This run uses the ASAP7 PDK with modified .lib files. The gates' delay, capacitance and power values were changed, so the results differ from those of the original ASAP7. The other PDK files (.lef, .gds, wire RC) are unchanged.

File: config.mk
export PLATFORM = asap7
export DESIGN_NAME = queue_server
export DESIGN_NICKNAME = d
export VERILOG_FILES = /design/src/rtl/queue_server.sv
export SDC_FILE = /design/constraint.sdc
export NUM_CORES = 1
export LEC_CHECK = 0
export ABC_AREA = 1
export BC_NLDM_LIB_FILES = /design/modified/asap7sc7p5t_AO_RVT_FF_nldm_211120.lib /design/modified/asap7sc7p5t_INVBUF_RVT_FF_nldm_220122.lib /design/modified/asap7sc7p5t_OA_RVT_FF_nldm_211120.lib /design/modified/asap7sc7p5t_SIMPLE_RVT_FF_nldm_211120.lib /design/modified/asap7sc7p5t_SEQ_RVT_FF_nldm_220123.lib
export BUFFER_PORTS_ARGS = -buffer_cell BUFx2_ASAP7_75t_R
export CAP_MARGIN = 30
export CELL_PAD_IN_SITES_DETAIL_PLACEMENT = 1
export CELL_PAD_IN_SITES_GLOBAL_PLACEMENT = 2
export CORE_ASPECT_RATIO = 1.5
export CORE_MARGIN = 2
export CORE_UTILIZATION = 34
export CORNER = BC
export DETAILED_ROUTE_END_ITERATION = 16
export PLACE_DENSITY_LB_ADDON = 0.3
export SLEW_MARGIN = 20
export SYNTH_ARGS = -nofsm -noshare
export SYNTH_HDL_FRONTEND = slang
export SYNTH_SLANG_ARGS = --single-unit
File: constraint.sdc
# times in ps, capacitances in fF
create_clock -name clk -period 350 [get_ports clk]
set_input_delay 35 -clock clk [delete_from_list [all_inputs] [get_ports clk]]
set_output_delay 35 -clock clk [all_outputs]
set_load 2 [all_outputs]
File: src/rtl/queue_server.sv
// Consumer end of the ticket queue: fetches the head entry, counts its service time down on tick, pulses done.
// Optional build macro SERVER_PAUSE_EN adds a `pause` input that freezes SERVE and holds IDLE.
module queue_server #(
  parameter int DT_SZ = 4,
  parameter int CNT_W = 8
) (
  input  logic             clk,
  input  logic             rst_n,
`ifdef SERVER_PAUSE_EN
  input  logic             pause,
`endif
  input  logic             empty,
  input  logic [DT_SZ-1:0] qn,
  input  logic [DT_SZ-1:0] qt,
  input  logic             tick,
  output logic             re,
  output logic             busy,
  output logic [DT_SZ-1:0] cur_num,
  output logic [DT_SZ-1:0] remain,
  output logic             done,
  output logic [CNT_W-1:0] served_cnt
);

  typedef enum logic [1:0] {IDLE, FETCH, SERVE, DONE} state_t;

  state_t state_reg;
  logic   freeze;

`ifdef SERVER_PAUSE_EN
  assign freeze = pause;
`else
  assign freeze = 1'b0;
`endif

  // Outputs are registered alongside the state so each reflects the state being entered.
  always_ff @(posedge clk or negedge rst_n) begin
    if (!rst_n) begin
      state_reg  <= IDLE;
      re         <= 1'b0;
      busy       <= 1'b0;
      done       <= 1'b0;
      cur_num    <= '0;
      remain     <= '0;
      served_cnt <= '0;
    end else begin
      re   <= 1'b0;
      done <= 1'b0;
      case (state_reg)
        IDLE: begin
          if (!empty && !freeze) begin
            state_reg <= FETCH;
            re        <= 1'b1;
            busy      <= 1'b1;
          end
        end
        FETCH: begin
          cur_num <= qn;
          remain  <= qt;
          if (qt == '0) begin
            state_reg <= DONE;
            done      <= 1'b1;
          end else begin
            state_reg <= SERVE;
          end
        end
        SERVE: begin
          if (tick && !freeze) begin
            remain <= remain - DT_SZ'(1);
            if (remain == DT_SZ'(1)) begin
              state_reg <= DONE;
              done      <= 1'b1;
            end
          end
        end
        DONE: begin
          served_cnt <= served_cnt + CNT_W'(1);
          busy       <= 1'b0;
          state_reg  <= IDLE;
        end
        default: begin
          state_reg <= IDLE;
          busy      <= 1'b0;
        end
      endcase
    end
  end

endmodule
File: asap7_excerpts/config.mk
# From asap7/config.mk (excerpt)
# A value set with ?= is a default, which the design's own settings replace.
export DONT_USE_CELLS          = *x1p*_ASAP7* *xp*_ASAP7*
export DONT_USE_CELLS          += SDF* ICG*
export IO_PLACER_H             ?= M4
export IO_PLACER_V             ?= M5
export MIN_ROUTING_LAYER       ?= M2
export MIN_CLK_ROUTING_LAYER   ?= M4
export MAX_ROUTING_LAYER       ?= M7
File: asap7_excerpts/tech.lef
# From asap7/lef/asap7_tech_1x_201209.lef (excerpt)
LAYER M1
  TYPE ROUTING ;
  DIRECTION VERTICAL ;
  PITCH 0.036 ;
  WIDTH 0.018 ;
END M1
LAYER M2
  TYPE ROUTING ;
  DIRECTION HORIZONTAL ;
  WIDTH 0.018 ;
  PITCH 0.045 0.036 ;
END M2
LAYER M3
  TYPE ROUTING ;
  DIRECTION VERTICAL ;
  PITCH 0.036 ;
  WIDTH 0.018 ;
END M3
LAYER M4
  TYPE ROUTING ;
  DIRECTION HORIZONTAL ;
  PITCH 0.048 ;
  WIDTH 0.024 ;
END M4
LAYER M5
  TYPE ROUTING ;
  DIRECTION VERTICAL ;
  PITCH 0.048 ;
  WIDTH 0.024 ;
END M5
LAYER M6
  TYPE ROUTING ;
  DIRECTION HORIZONTAL ;
  PITCH 0.064 ;
  WIDTH 0.032 ;
END M6
LAYER M7
  TYPE ROUTING ;
  DIRECTION VERTICAL ;
  PITCH 0.064 ;
  WIDTH 0.032 ;
  TYPE ROUTING ;
  DIRECTION VERTICAL ;
END M7
# From asap7/lef/asap7sc7p5t_28_R_1x_220121a.lef (excerpt)
SITE asap7sc7p5t
  CLASS CORE ;
  SIZE 0.054 BY 0.270 ;
END asap7sc7p5t
File: asap7_excerpts/setRC.tcl
# From asap7/setRC.tcl (excerpt)
# kohm/um and fF/um, for estimates until the routed wires are extracted.
set_layer_rc -layer M2 -resistance 4.62311E-02 -capacitance 1.84542E-01
set_layer_rc -layer M3 -resistance 3.63251E-02 -capacitance 1.53955E-01
set_layer_rc -layer M4 -resistance 2.03083E-02 -capacitance 1.89434E-01
set_layer_rc -layer M5 -resistance 1.93005E-02 -capacitance 1.71593E-01
set_layer_rc -layer M6 -resistance 1.18619E-02 -capacitance 1.76146E-01
set_layer_rc -layer M7 -resistance 1.25311E-02 -capacitance 1.47030E-01
set_wire_rc -signal -resistance 3.23151E-02 -capacitance 1.73323E-01
set_wire_rc -clock -resistance 5.13971E-02 -capacitance 1.44549E-01
File: asap7_excerpts/modified/cells.lib
/* modified .lib: these are not the original PDK's values */
/* Excerpt of the modified library that the flow read. Cells: for some kinds of gate, the type with
   the most total area after synthesis (run 1). Some cells of the worst setup path after synthesis
   (run 1) are included. Some of that path's arcs have their delay table, with only the index points
   near the path's slews and loads. Where several tables fit an arc's edges, the slowest sets its
   delay; tables that set no delay on this path are left out. The other tables are samples, cut to
   their first index points. Units and nominal conditions, the same in each file, are given once.
   Other cells, attributes and tables are omitted. */
/* /design/modified/asap7sc7p5t_AO_RVT_FF_nldm_211120.lib (modified) */
library (asap7sc7p5t_AO_RVT_FF_nldm_211120) {
  delay_model : table_lookup;
  capacitive_load_unit (1,ff);
  leakage_power_unit : "1pW";
  time_unit : "1ps";
  voltage_unit : "1V";
  nom_voltage : 0.77;
  lu_table_template (delay_template_7x7_x1) {
    variable_1 : input_net_transition;
    variable_2 : total_output_net_capacitance;
  }
  power_lut_template (power_template_7x7_x1) {
    variable_1 : input_transition_time;
    variable_2 : total_output_net_capacitance;
  }
  cell (AO21x1_ASAP7_75t_R) {
    area : 0.08748;
    leakage_power () {
      value : 114.001;
    }
    pin (Y) {
      direction : output;
      function : "(A1 * A2) + (B)";
      max_capacitance : 46.08;
      timing () {
        related_pin : "A1";
        timing_sense : positive_unate;
        timing_type : combinational;
        cell_rise (delay_template_7x7_x1) {
          index_1 ("5, 10");
          index_2 ("0.72, 1.44");
          values ( \
            "18.2121, 21.5719", \
            "19.5089, 22.8741" \
          );
        }
      }
      internal_power () {
        related_pin : "B";
        when : "(!A1 * !A2)";
        rise_power (power_template_7x7_x1) {
          index_1 ("5, 10");
          index_2 ("0.72, 1.44, 2.88");
          values ( \
            "0.110861, 0.116076, 0.120599", \
            "0.105538, 0.10983, 0.114511" \
          );
        }
      }
    }
    pin (A1) {
      direction : input;
      capacitance : 0.688209;
    }
    pin (A2) {
      direction : input;
      capacitance : 0.703932;
    }
    pin (B) {
      direction : input;
      capacitance : 0.704254;
    }
  }
}
/* /design/modified/asap7sc7p5t_INVBUF_RVT_FF_nldm_220122.lib (modified) */
library (asap7sc7p5t_INVBUF_RVT_FF_nldm_211120) {
  lu_table_template (delay_template_7x7_x1) {
    variable_1 : input_net_transition;
    variable_2 : total_output_net_capacitance;
  }
  power_lut_template (power_template_7x7_x1) {
    variable_1 : input_transition_time;
    variable_2 : total_output_net_capacitance;
  }
  cell (BUFx4f_ASAP7_75t_R) {
    area : 0.11664;
    leakage_power () {
      value : 400.101;
    }
    pin (Y) {
      direction : output;
      function : "A";
      max_capacitance : 184.32;
      timing () {
        related_pin : "A";
        timing_sense : positive_unate;
        timing_type : combinational;
        cell_rise (delay_template_7x7_x1) {
          index_1 ("5, 10, 20");
          index_2 ("2.88, 5.76");
          values ( \
            "16.6624, 19.8117", \
            "18.7323, 21.8309", \
            "22.2932, 25.4003" \
          );
        }
      }
    }
    pin (A) {
      direction : input;
      capacitance : 1.17715;
    }
  }
  cell (INVx1_ASAP7_75t_R) {
    area : 0.04374;
    leakage_power () {
      value : 69.4725;
    }
    pin (Y) {
      direction : output;
      function : "!A";
      max_capacitance : 46.08;
      internal_power () {
        related_pin : "A";
        rise_power (power_template_7x7_x1) {
          index_1 ("5, 10, 20");
          index_2 ("0.72, 1.44, 2.88");
          values ( \
            "0.135819, 0.139881, 0.143214", \
            "0.130771, 0.133215, 0.13569", \
            "0.132534, 0.133489, 0.134286" \
          );
        }
      }
    }
    pin (A) {
      direction : input;
      capacitance : 0.861482;
    }
  }
  cell (INVx4_ASAP7_75t_R) {
    area : 0.08748;
    pin (Y) {
      direction : output;
      function : "!A";
      max_capacitance : 184.32;
      timing () {
        related_pin : "A";
        timing_sense : negative_unate;
        timing_type : combinational;
        cell_rise (delay_template_7x7_x1) {
          index_1 ("40, 80");
          index_2 ("2.88, 5.76, 11.52, 23.04");
          values ( \
            "13.6385, 18.5004, 26.1445, 37.6919", \
            "18.2798, 24.9198, 35.0646, 50.4893" \
          );
        }
      }
    }
    pin (A) {
      direction : input;
      capacitance : 3.26756;
    }
  }
}
/* /design/modified/asap7sc7p5t_OA_RVT_FF_nldm_211120.lib (modified) */
library (asap7sc7p5t_OA_RVT_FF_nldm_211120) {
  lu_table_template (delay_template_7x7_x1) {
    variable_1 : input_net_transition;
    variable_2 : total_output_net_capacitance;
  }
  cell (OAI21x1_ASAP7_75t_R) {
    area : 0.11664;
    leakage_power () {
      value : 188.644;
    }
    pin (Y) {
      direction : output;
      function : "(!A1 * !A2) + (!B)";
      max_capacitance : 46.08;
      timing () {
        related_pin : "B";
        timing_sense : negative_unate;
        timing_type : combinational;
        when : "(!A1 * A2)";
        cell_rise (delay_template_7x7_x1) {
          index_1 ("10, 20");
          index_2 ("0.72, 1.44");
          values ( \
            "8.19391, 10.05", \
            "10.6631, 13.1877" \
          );
        }
      }
    }
    pin (A1) {
      direction : input;
      capacitance : 1.27639;
    }
    pin (A2) {
      direction : input;
      capacitance : 1.11129;
    }
    pin (B) {
      direction : input;
      capacitance : 1.42026;
    }
  }
}
/* /design/modified/asap7sc7p5t_SIMPLE_RVT_FF_nldm_211120.lib (modified) */
library (asap7sc7p5t_SIMPLE_RVT_FF_nldm_250407) {
  lu_table_template (delay_template_7x7) {
    variable_1 : input_net_transition;
    variable_2 : total_output_net_capacitance;
  }
  cell (AND3x1_ASAP7_75t_R) {
    area : 0.08748;
    cell_leakage_power : 97.3683;
    leakage_power () {
      value : 97.3683;
    }
    pin (Y) {
      direction : output;
      function : "(A * B * C)";
      max_capacitance : 46.08;
      timing () {
        related_pin : "A";
        timing_sense : positive_unate;
        timing_type : combinational;
        cell_rise (delay_template_7x7) {
          index_1 ("5, 10");
          index_2 ("0.72, 1.44, 2.88");
          values ( \
            "27.2585, 31.6887, 39.2535", \
            "29.4316, 33.8371, 41.3902" \
          );
        }
      }
    }
    pin (A) {
      direction : input;
      capacitance : 0.685988;
    }
    pin (B) {
      direction : input;
      capacitance : 0.643069;
    }
    pin (C) {
      direction : input;
      capacitance : 0.677688;
    }
  }
  cell (NAND2x1_ASAP7_75t_R) {
    area : 0.08748;
    cell_leakage_power : 129.25;
    leakage_power () {
      value : 129.25;
    }
    pin (Y) {
      direction : output;
      function : "(!A) + (!B)";
      max_capacitance : 46.08;
      timing () {
        related_pin : "B";
        timing_sense : negative_unate;
        timing_type : combinational;
        cell_fall (delay_template_7x7) {
          index_1 ("20, 40, 80");
          index_2 ("0.72, 1.44");
          values ( \
            "10.1607, 13.4442", \
            "12.1687, 16.5752", \
            "14.1647, 19.8574" \
          );
        }
      }
    }
    pin (A) {
      direction : input;
      capacitance : 1.15451;
    }
    pin (B) {
      direction : input;
      capacitance : 1.15619;
    }
  }
  cell (NOR2x1_ASAP7_75t_R) {
    area : 0.08748;
    cell_leakage_power : 61.4697;
    leakage_power () {
      value : 61.4697;
    }
    pin (Y) {
      direction : output;
      function : "(!A * !B)";
      max_capacitance : 46.08;
    }
    pin (A) {
      direction : input;
      capacitance : 1.14391;
    }
    pin (B) {
      direction : input;
      capacitance : 1.1594;
    }
  }
  cell (NOR2x2_ASAP7_75t_R) {
    area : 0.1458;
    pin (Y) {
      direction : output;
      function : "(!A * !B)";
      max_capacitance : 92.16;
      timing () {
        related_pin : "B";
        timing_sense : negative_unate;
        timing_type : combinational;
        cell_fall (delay_template_7x7) {
          index_1 ("10, 20, 40");
          index_2 ("5.76, 11.52, 23.04");
          values ( \
            "19.0677, 29.3175, 49.5336", \
            "23.6202, 34.0185, 54.3036", \
            "30.1993, 43.0854, 63.9242" \
          );
        }
      }
    }
    pin (A) {
      direction : input;
      capacitance : 2.21373;
    }
    pin (B) {
      direction : input;
      capacitance : 2.33791;
    }
  }
  cell (OR2x2_ASAP7_75t_R) {
    area : 0.08748;
    cell_leakage_power : 183.694;
    leakage_power () {
      value : 183.694;
    }
    pin (Y) {
      direction : output;
      function : "(A) + (B)";
      max_capacitance : 92.16;
      timing () {
        related_pin : "A";
        timing_sense : positive_unate;
        timing_type : combinational;
        cell_rise (delay_template_7x7) {
          index_1 ("5, 10, 20");
          index_2 ("1.44, 2.88");
          values ( \
            "15.1407, 17.6373", \
            "16.7951, 19.2852", \
            "19.9131, 22.4031" \
          );
        }
      }
    }
    pin (A) {
      direction : input;
      capacitance : 0.660237;
    }
    pin (B) {
      direction : input;
      capacitance : 0.657848;
    }
  }
  cell (TIEHIx1_ASAP7_75t_R) {
    area : 0.04374;
    cell_leakage_power : 1.85942;
    leakage_power () {
      value : 1.85942;
    }
    pin (H) {
      direction : output;
      function : "1";
    }
  }
  cell (XOR2x2_ASAP7_75t_R) {
    area : 0.16038;
    cell_leakage_power : 209.768;
    leakage_power () {
      value : 209.768;
    }
    pin (Y) {
      direction : output;
      function : "(A * !B) + (!A * B)";
      max_capacitance : 92.16;
      timing () {
        related_pin : "A";
        timing_sense : non_unate;
        timing_type : combinational;
        cell_rise (delay_template_7x7) {
          index_1 ("5, 10");
          index_2 ("1.44, 2.88, 5.76");
          values ( \
            "41.0741, 45.671, 53.4963", \
            "43.6831, 48.2874, 56.1111" \
          );
        }
      }
    }
    pin (A) {
      direction : input;
      capacitance : 1.16512;
    }
    pin (B) {
      direction : input;
      capacitance : 1.26564;
    }
  }
}
/* /design/modified/asap7sc7p5t_SEQ_RVT_FF_nldm_220123.lib (modified) */
library (asap7sc7p5t_SEQ_RVT_FF_nldm_220123) {
  lu_table_template (delay_template_7x7) {
    variable_1 : input_net_transition;
    variable_2 : total_output_net_capacitance;
  }
  power_lut_template (passive_power_template_7x1) {
    variable_1 : input_transition_time;
  }
  cell (DFFASRHQNx1_ASAP7_75t_R) {
    area : 0.37908;
    leakage_power () {
      value : 312.7;
    }
    pin (QN) {
      direction : output;
      function : "IQN";
      max_capacitance : 46.08;
      timing () {
        related_pin : "CLK";
        timing_sense : non_unate;
        timing_type : rising_edge;
        cell_fall (delay_template_7x7) {
          index_1 ("5, 10");
          index_2 ("2.88, 5.76, 11.52, 23.04");
          values ( \
            "82.2916, 99.2462, 126.589, 175.399", \
            "84.9983, 101.948, 129.29, 178.057" \
          );
        }
      }
    }
    pin (CLK) {
      direction : input;
      capacitance : 0.447805;
      internal_power () {
        when : "(!D * !RESETN * !SETN * !QN)";
        rise_power (passive_power_template_7x1) {
          index_1 ("5, 10");
          values ( \
            "0.39471, 0.388999" \
          );
        }
      }
    }
    pin (D) {
      direction : input;
      capacitance : 0.554852;
    }
    pin (RESETN) {
      direction : input;
      capacitance : 0.714589;
    }
    pin (SETN) {
      direction : input;
      capacitance : 1.03637;
    }
    ff (IQN,IQNN) {
      clear : "!SETN";
      clocked_on : "CLK";
      next_state : "!D";
      preset : "!RESETN";
    }
  }
}
(results with the modified .lib)
Cells and area after synthesis (run 1), for the excerpt's cell types
instances and area
  cell type                      number  area (µm²)
  DFFASRHQNx1                    21      7.961
  INVx1                          24      1.050
  AO21x1                         10      0.875
  NAND2x1                        10      0.875
  NOR2x1                         9       0.787
  OAI21x1                        6       0.700
  AND3x1                         6       0.525
  XOR2x2                         3       0.481
  OR2x2                          4       0.350
  NOR2x2                         1       0.146
  BUFx4f                         1       0.117
  INVx4                          1       0.087
  TIEHIx1                        1       0.044
  types not in the excerpt (11)  21      2.479
  all cells                      118     16.475

Slew, load and delay along the worst setup path after synthesis (run 1)
No wires, ideal clock.

launch
  path type = register -> register
  clock arrival at the launching flip-flop = 0.0 ps

arcs
  cell type    pins     edge in and out  input transition (ps)  load capacitance (fF)  arc delay (ps)
  DFFASRHQNx1  CLK->QN  rise->fall       0.0                    6.38                   99.5
  INVx4        A->Y     fall->rise       76.2                   6.89                   26.3
  NOR2x2       B->Y     rise->fall       32.6                   12.01                  40.6
  NAND2x2      B->Y     fall->rise       54.1                   2.37                   24.1
  NAND2x2      B->Y     rise->fall       27.3                   7.30                   23.1
  NAND2x2      A->Y     fall->rise       37.6                   3.54                   27.2
  NAND2x1      B->Y     rise->fall       30.5                   1.42                   15.0
  OAI21x1      B->Y     fall->rise       19.7                   0.55                   10.0

at the end point
  arrival time = 265.7 ps
  required time = 322.3 ps
  setup slack = 56.6 ps

(results with the modified .lib)
==> results of run 1 <==
## power breakdown
| part | total (mW) | leakage (nW) | internal (mW) | switching (mW) |
|---|---|---|---|---|
| Sequential | 0.201 | 3.88 | 0.160 | 0.0402 |
| Clock | 0.0462 | 0.600 | 0.0190 | 0.0272 |
| Combinational | 0.278 | 12.5 | 0.120 | 0.158 |
## final timing paths
check                               from            end  slack, ps  depth (start not counted)
min                                qt[1]           done          1                          3
min reg2reg                served_cnt[6]  served_cnt[6]         75                          1
min in group asynchronous          rst_n  served_cnt[7]          3                          3
max                         state_reg[0]      remain[3]         35                          7
max reg2reg                 state_reg[0]      remain[3]         35                          7
max in group asynchronous          rst_n     cur_num[2]        317                          3
## through the flow
stage	utilization [%]	area (um2)	setup WS (ps)
2_1_floorplan	-	17.4	56.6
3_3_place_gp	46.8	21.3	45.3
3_5_place_dp	46.8	21.3	41.2
4_1_cts	48.0	21.9	35.1
5_1_grt	48.2	21.9	22.7
6_report	48.2	21.9	35.3
## tightest hold or removal path: cells and delay by family
family                 cells  cell delay [ps]
AO/OA/AOI/OAI              1               10
buffers and inverters      1               16
AND/OR/NAND/NOR            1               17
## logic make-up after synthesis
family / share of synthesized area [%]
AOI/OAI and AO/OA: 15.8
buffers and inverters: 8.41
other: 0.265
xor gates and xnor gates: 2.92
DFF: 48.3
and+or+nand+nor: 24.2
## per-layer routing
metal	up-vias	GRT usage (%)	routed length (um)
M1	465	-	-
M4	18	1.82	30
M6	0	0	0
M3	53	9.16	210
M7	-	0	0
M5	0	1.22	17
M2	649	6.22	108
## final cells by class
class / instances / area [um2] / share of cell area, %
well taps: 60 / 1.75 / 7.98
flip-flops and latches: 21 / 7.96 / 36.3
repair buffers: 36 / 2.65 / 12.1
inverters: 26 / 1.20 / 5.45
multi-input cells: 68 / 7.09 / 32.3
clock buffers: 4 / 0.365 / 1.66
tie cells: 21 / 0.919 / 4.19
## cells in the mapped netlist
master / count
AND3x1: 6
DFFASRHQNx1: 21
OR2x2: 4
AOI211x1: 1
NOR3x1: 1
OR4x1: 3
OAI21x1: 6
BUFx4f: 1
NOR2x2: 1
BUFx2: 1
INVx2: 1
TIEHIx1: 1
AOI21x1: 4
XOR2x2: 3
NAND2x1: 10
INVx1: 24
AO21x1: 10
OR5x1: 2
OAI22x1: 2
AND2x2: 2
NAND2x2: 3
OA21x2: 1
NOR2x1: 9
INVx4: 1
## timing repair
action / in CTS / in global routing
resized for setup: 0 / 0
hold endpoints to repair: 22 / 2
hold buffers: 3 / 1
endpoints found under the setup margin: 0 / 0
==> flow_summary.ini, run 1 <==
[yosys]
syn_inst = 118
syn-mean-instance-area_um2 = 0.140
yosys.area.top_type = DFFASRHQNx1
synth_area_um2 = 16.5
synth_cell_types = 24
synth.area.top_cells = DFFASRHQNx1, INVx1, AO21x1
yosysWarnings = 1
ys_ff_latch = 21
synth_seq_area_share_pct = 48.3
yosysTopAreaCellShare_pct = 48.3

[layout]
stdcell_count = 236
final_common_cell = BUFx2
num-fill-cells = 335
diodes = 0
layout_common_cells = BUFx2, INVx1, DFFASRHQNx1, TIEHIx1
fin_nets = 189
syn_to_final_growth_pct = 33.1
largestRegisters = served_cnt (8), cur_num (4), remain (4)
drive_gt1_share_pct = 31.8
largest_reg_flops = 8
top_register = served_cnt

[min_path]
min_path_type = in2reg

[setup_path]
critPathLaunchType = register
path_delay_family = simple AND/OR/NAND/NOR gates
cp_max_fo = 9
path_class = reg2reg
crit_arrival_ps = 344
cp_num_buf_inv = 1
crit_slowest_cell = DFFASRHQNx1
crit_path_end_kind = register
cpPeakStageDelay_ps = 116
cpMostUsedCell = NAND2x2
crit_required_ps = 379
path_cells = INVx4 -> NOR2x2 -> NAND2x2 -> NAND2x2 -> NAND2x2 -> NAND2x1 -> OAI21x1

[place]
placedCellCount = 228
globalplace.congestion = 0.540
dp_hpwl_um = 319
io_buffer_count = 30

[timing]
fin_worst_skew_ps = 3.61
fmax_ghz = 3.18
whs_ps = 1.23
rsz0062_at_grt = no
fin_setup_tns_ps = 0
period_share_pct = 89.9
worst_pin_slew_ps = 105
slew_headroom_pct = 67.3
finalHoldViolCount = 0
period_minus_slack_ps = 315
setup-violations-final = 0
timing.final.max_slew_violations = 0

[power_and_ir_drop]
power.leakage_nw = 17.0
irDropWorstVdd_v = 0.00681
power_uw = 525
power_density_nw_per_um2 = 23900

[die]
die_area_um2 = 121
die_h_um = 12.5
die_w_um = 9.68
row_count = 30
ios = 31
initial_core_util_pct = 36.2
core_um2 = 45.5

[route]
route.antenna.remaining_nets = 0
drt-total-wl_um = 368
viasPerCell = 5.02
drc = 0
drt_iter0_markers = 31
wl_per_cell_um = 1.56
drt_pass1_iterations = 2
vias = 1185

[cts]
clock_path_buffers = 2
cts_buffers = 3
htreeDepth = 1
path_clk_slew_ps = 34
cts_setup_buffers = 0
clock_tree.root_cell = BUFx2
clock_sinks = 21
clock_latency_ps = 48
cts_tree = built

[status]
status = completed

[run]
cap_violations = 0

[global_route]
first_global_vias = 1199
grt_overflow = 0
grt_pass1_wl_um = 584
grt_max_degree = 22
grt_use_total_pct = 3.85
(Power assumes the default switching activity.)
==> run 2: changes to the inputs <==
--- a/config.mk
+++ b/config.mk
@@ -7,7 +7,7 @@
 export LEC_CHECK = 0
 export ABC_AREA = 1
 export BC_NLDM_LIB_FILES = /design/modified/asap7sc7p5t_AO_RVT_FF_nldm_211120.lib /design/modified/asap7sc7p5t_INVBUF_RVT_FF_nldm_220122.lib /design/modified/asap7sc7p5t_OA_RVT_FF_nldm_211120.lib /design/modified/asap7sc7p5t_SIMPLE_RVT_FF_nldm_211120.lib /design/modified/asap7sc7p5t_SEQ_RVT_FF_nldm_220123.lib
-export BUFFER_PORTS_ARGS = -buffer_cell BUFx2_ASAP7_75t_R
+export BUFFER_PORTS_ARGS = -buffer_cell BUFx3_ASAP7_75t_R
 export CAP_MARGIN = 30
 export CELL_PAD_IN_SITES_DETAIL_PLACEMENT = 1
 export CELL_PAD_IN_SITES_GLOBAL_PLACEMENT = 2
(results with the modified .lib)
==> flow_summary.ini, run 2 (synthesis gave the netlist of run 1 again) <==
[layout]
final_util_pct = 49.5
multi_input_area_um2 = 7.09
register_area_um2 = 7.96
largest_reg_flops = 8
layout_common_cells = BUFx3, INVx1, DFFASRHQNx1, TIEHIx1
final_common_cell = BUFx3
drive_gt1_share_pct = 32.6
diodes = 0
largestRegisters = served_cnt (8), cur_num (4), remain (4)
stdcell_count = 238
fin_area_um2 = 22.5
fin_nets = 191
num-fill-cells = 347
top_register = served_cnt
syn_to_final_growth_pct = 36.6

[place]
dp_hpwl_um = 317
io_buffer_count = 30
placedCellCount = 228
globalplace.congestion = 0.526
placed_cell_area_um2 = 21.7
pre_cts_ws_ps = 40.9

[cts]
cts.repair.resized = 0
clock_sinks = 21
cts_buffers = 3
clock_tree.root_cell = BUFx2
htreeDepth = 1
cts_tree = built
clock_latency_ps = 48
holdBufCountCts = 5
clock_path_buffers = 2
path_clk_slew_ps = 35
cts_setup_buffers = 0

[global_route]
grt_max_degree = 22
grt_use_total_pct = 3.98
first_global_vias = 1235
grt_overflow = 0
grt_pass1_wl_um = 611

[setup_path]
critPathLaunchType = register
cp_max_fo = 9
cpPeakStageDelay_ps = 117
crit_arrival_ps = 347
path_class = reg2reg
crit_required_ps = 380
crit_slowest_cell = DFFASRHQNx1
cpMostUsedCell = NAND2x2
path_cells = INVx4 -> NOR2x2 -> NAND2x2 -> NAND2x2 -> NAND2x2 -> NAND2x1 -> OAI21x1
crit_path_end_kind = register

[power_and_ir_drop]
power.leakage_nw = 18.9
clockPowerShare_pct = 8.6
power_uw = 540
total_switching_power_uw = 229
power_frac_seq_pct = 37.1
comb_power_share_pct = 54.3
irDropWorstVdd_v = 0.00696
intPower_uw = 311
p_sw_share_pct = 42.3
power_density_nw_per_um2 = 24000

[route]
route.antenna.remaining_nets = 0
drt-total-wl_um = 375
drt_pass1_iterations = 2
drt_iter0_markers = 14
drc = 0
viasPerCell = 5.04
wl_per_cell_um = 1.58
vias = 1199

[timing]
setup_ws_ps = 33.1
period_minus_slack_ps = 317
fmax_ghz = 3.16
timing.final.max_slew_violations = 0
worst_pin_slew_ps = 104
fin_worst_skew_ps = 4.17
fin_setup_tns_ps = 0
whs_ps = 1.80
rsz0062_at_grt = no
period_share_pct = 90.5
finalHoldViolCount = 0
slew_headroom_pct = 67.4
setup-violations-final = 0

[run]
cap_violations = 0

[die]
initial_core_util_pct = 36.2
row_count = 30
die_area_um2 = 121
die_w_um = 9.68
die_h_um = 12.5
ios = 31
core_um2 = 45.5

[min_path]
min_path_type = in2async

[status]
status = completed
## run 2: path summary, 6_finish.rpt
check / start / to / slack, ps / cells after the start
max: state_reg[0] / remain[3] / 33 / 7
min: rst_n / served_cnt[7] / 2 / 3
max reg2reg: state_reg[0] / remain[3] / 33 / 7
min reg2reg: served_cnt[6] / served_cnt[6] / 75 / 1
max in group asynchronous: rst_n / cur_num[0] / 316 / 3
min in group clk: qn[0] / cur_num[0] / 12 / 3
## run 2: cell type report
cell class              instances  area share (%)
repair buffers                 38            14.4
well taps                      60            7.77
tie cells                      21            4.08
inverters                      26            5.31
multi-input cells              68            31.5
clock buffers                   4            1.62
flip-flops and latches         21            35.4
## run 2: worst max-delay path: cells and delay by family, from the launching register on
family                 cells  cell delay, ps
buffers and inverters      1              28
and+or+nand+nor            5             139
AOI/OAI and AO/OA          1              11
DFF                        1             117
## run 2: routing by layer
| layer | share of wire, % | up-vias | routed length [um] | track usage [%] |
|---|---|---|---|---|
| M7 | 0 | - | 0 | 0 |
| M6 | 0 | 0 | 0 | 0 |
| M5 | 5.3 | 0 | 20 | 1.42 |
| M4 | 9.1 | 18 | 34 | 2.06 |
| M3 | 54 | 54 | 204 | 8.93 |
| M2 | 31 | 658 | 116 | 6.78 |
| M1 | - | 469 | - | - |
## run 2: power groups by stage
stage                     Combinational [mW]  Clock, mW  Sequential [mW]
after floorplan                        0.225          0            0.195
after global placement                 0.291          0            0.203
after detailed placement               0.295          0            0.204
after CTS                              0.297     0.0471            0.201
after global routing                   0.308     0.0494            0.203
final                                  0.293     0.0465            0.200
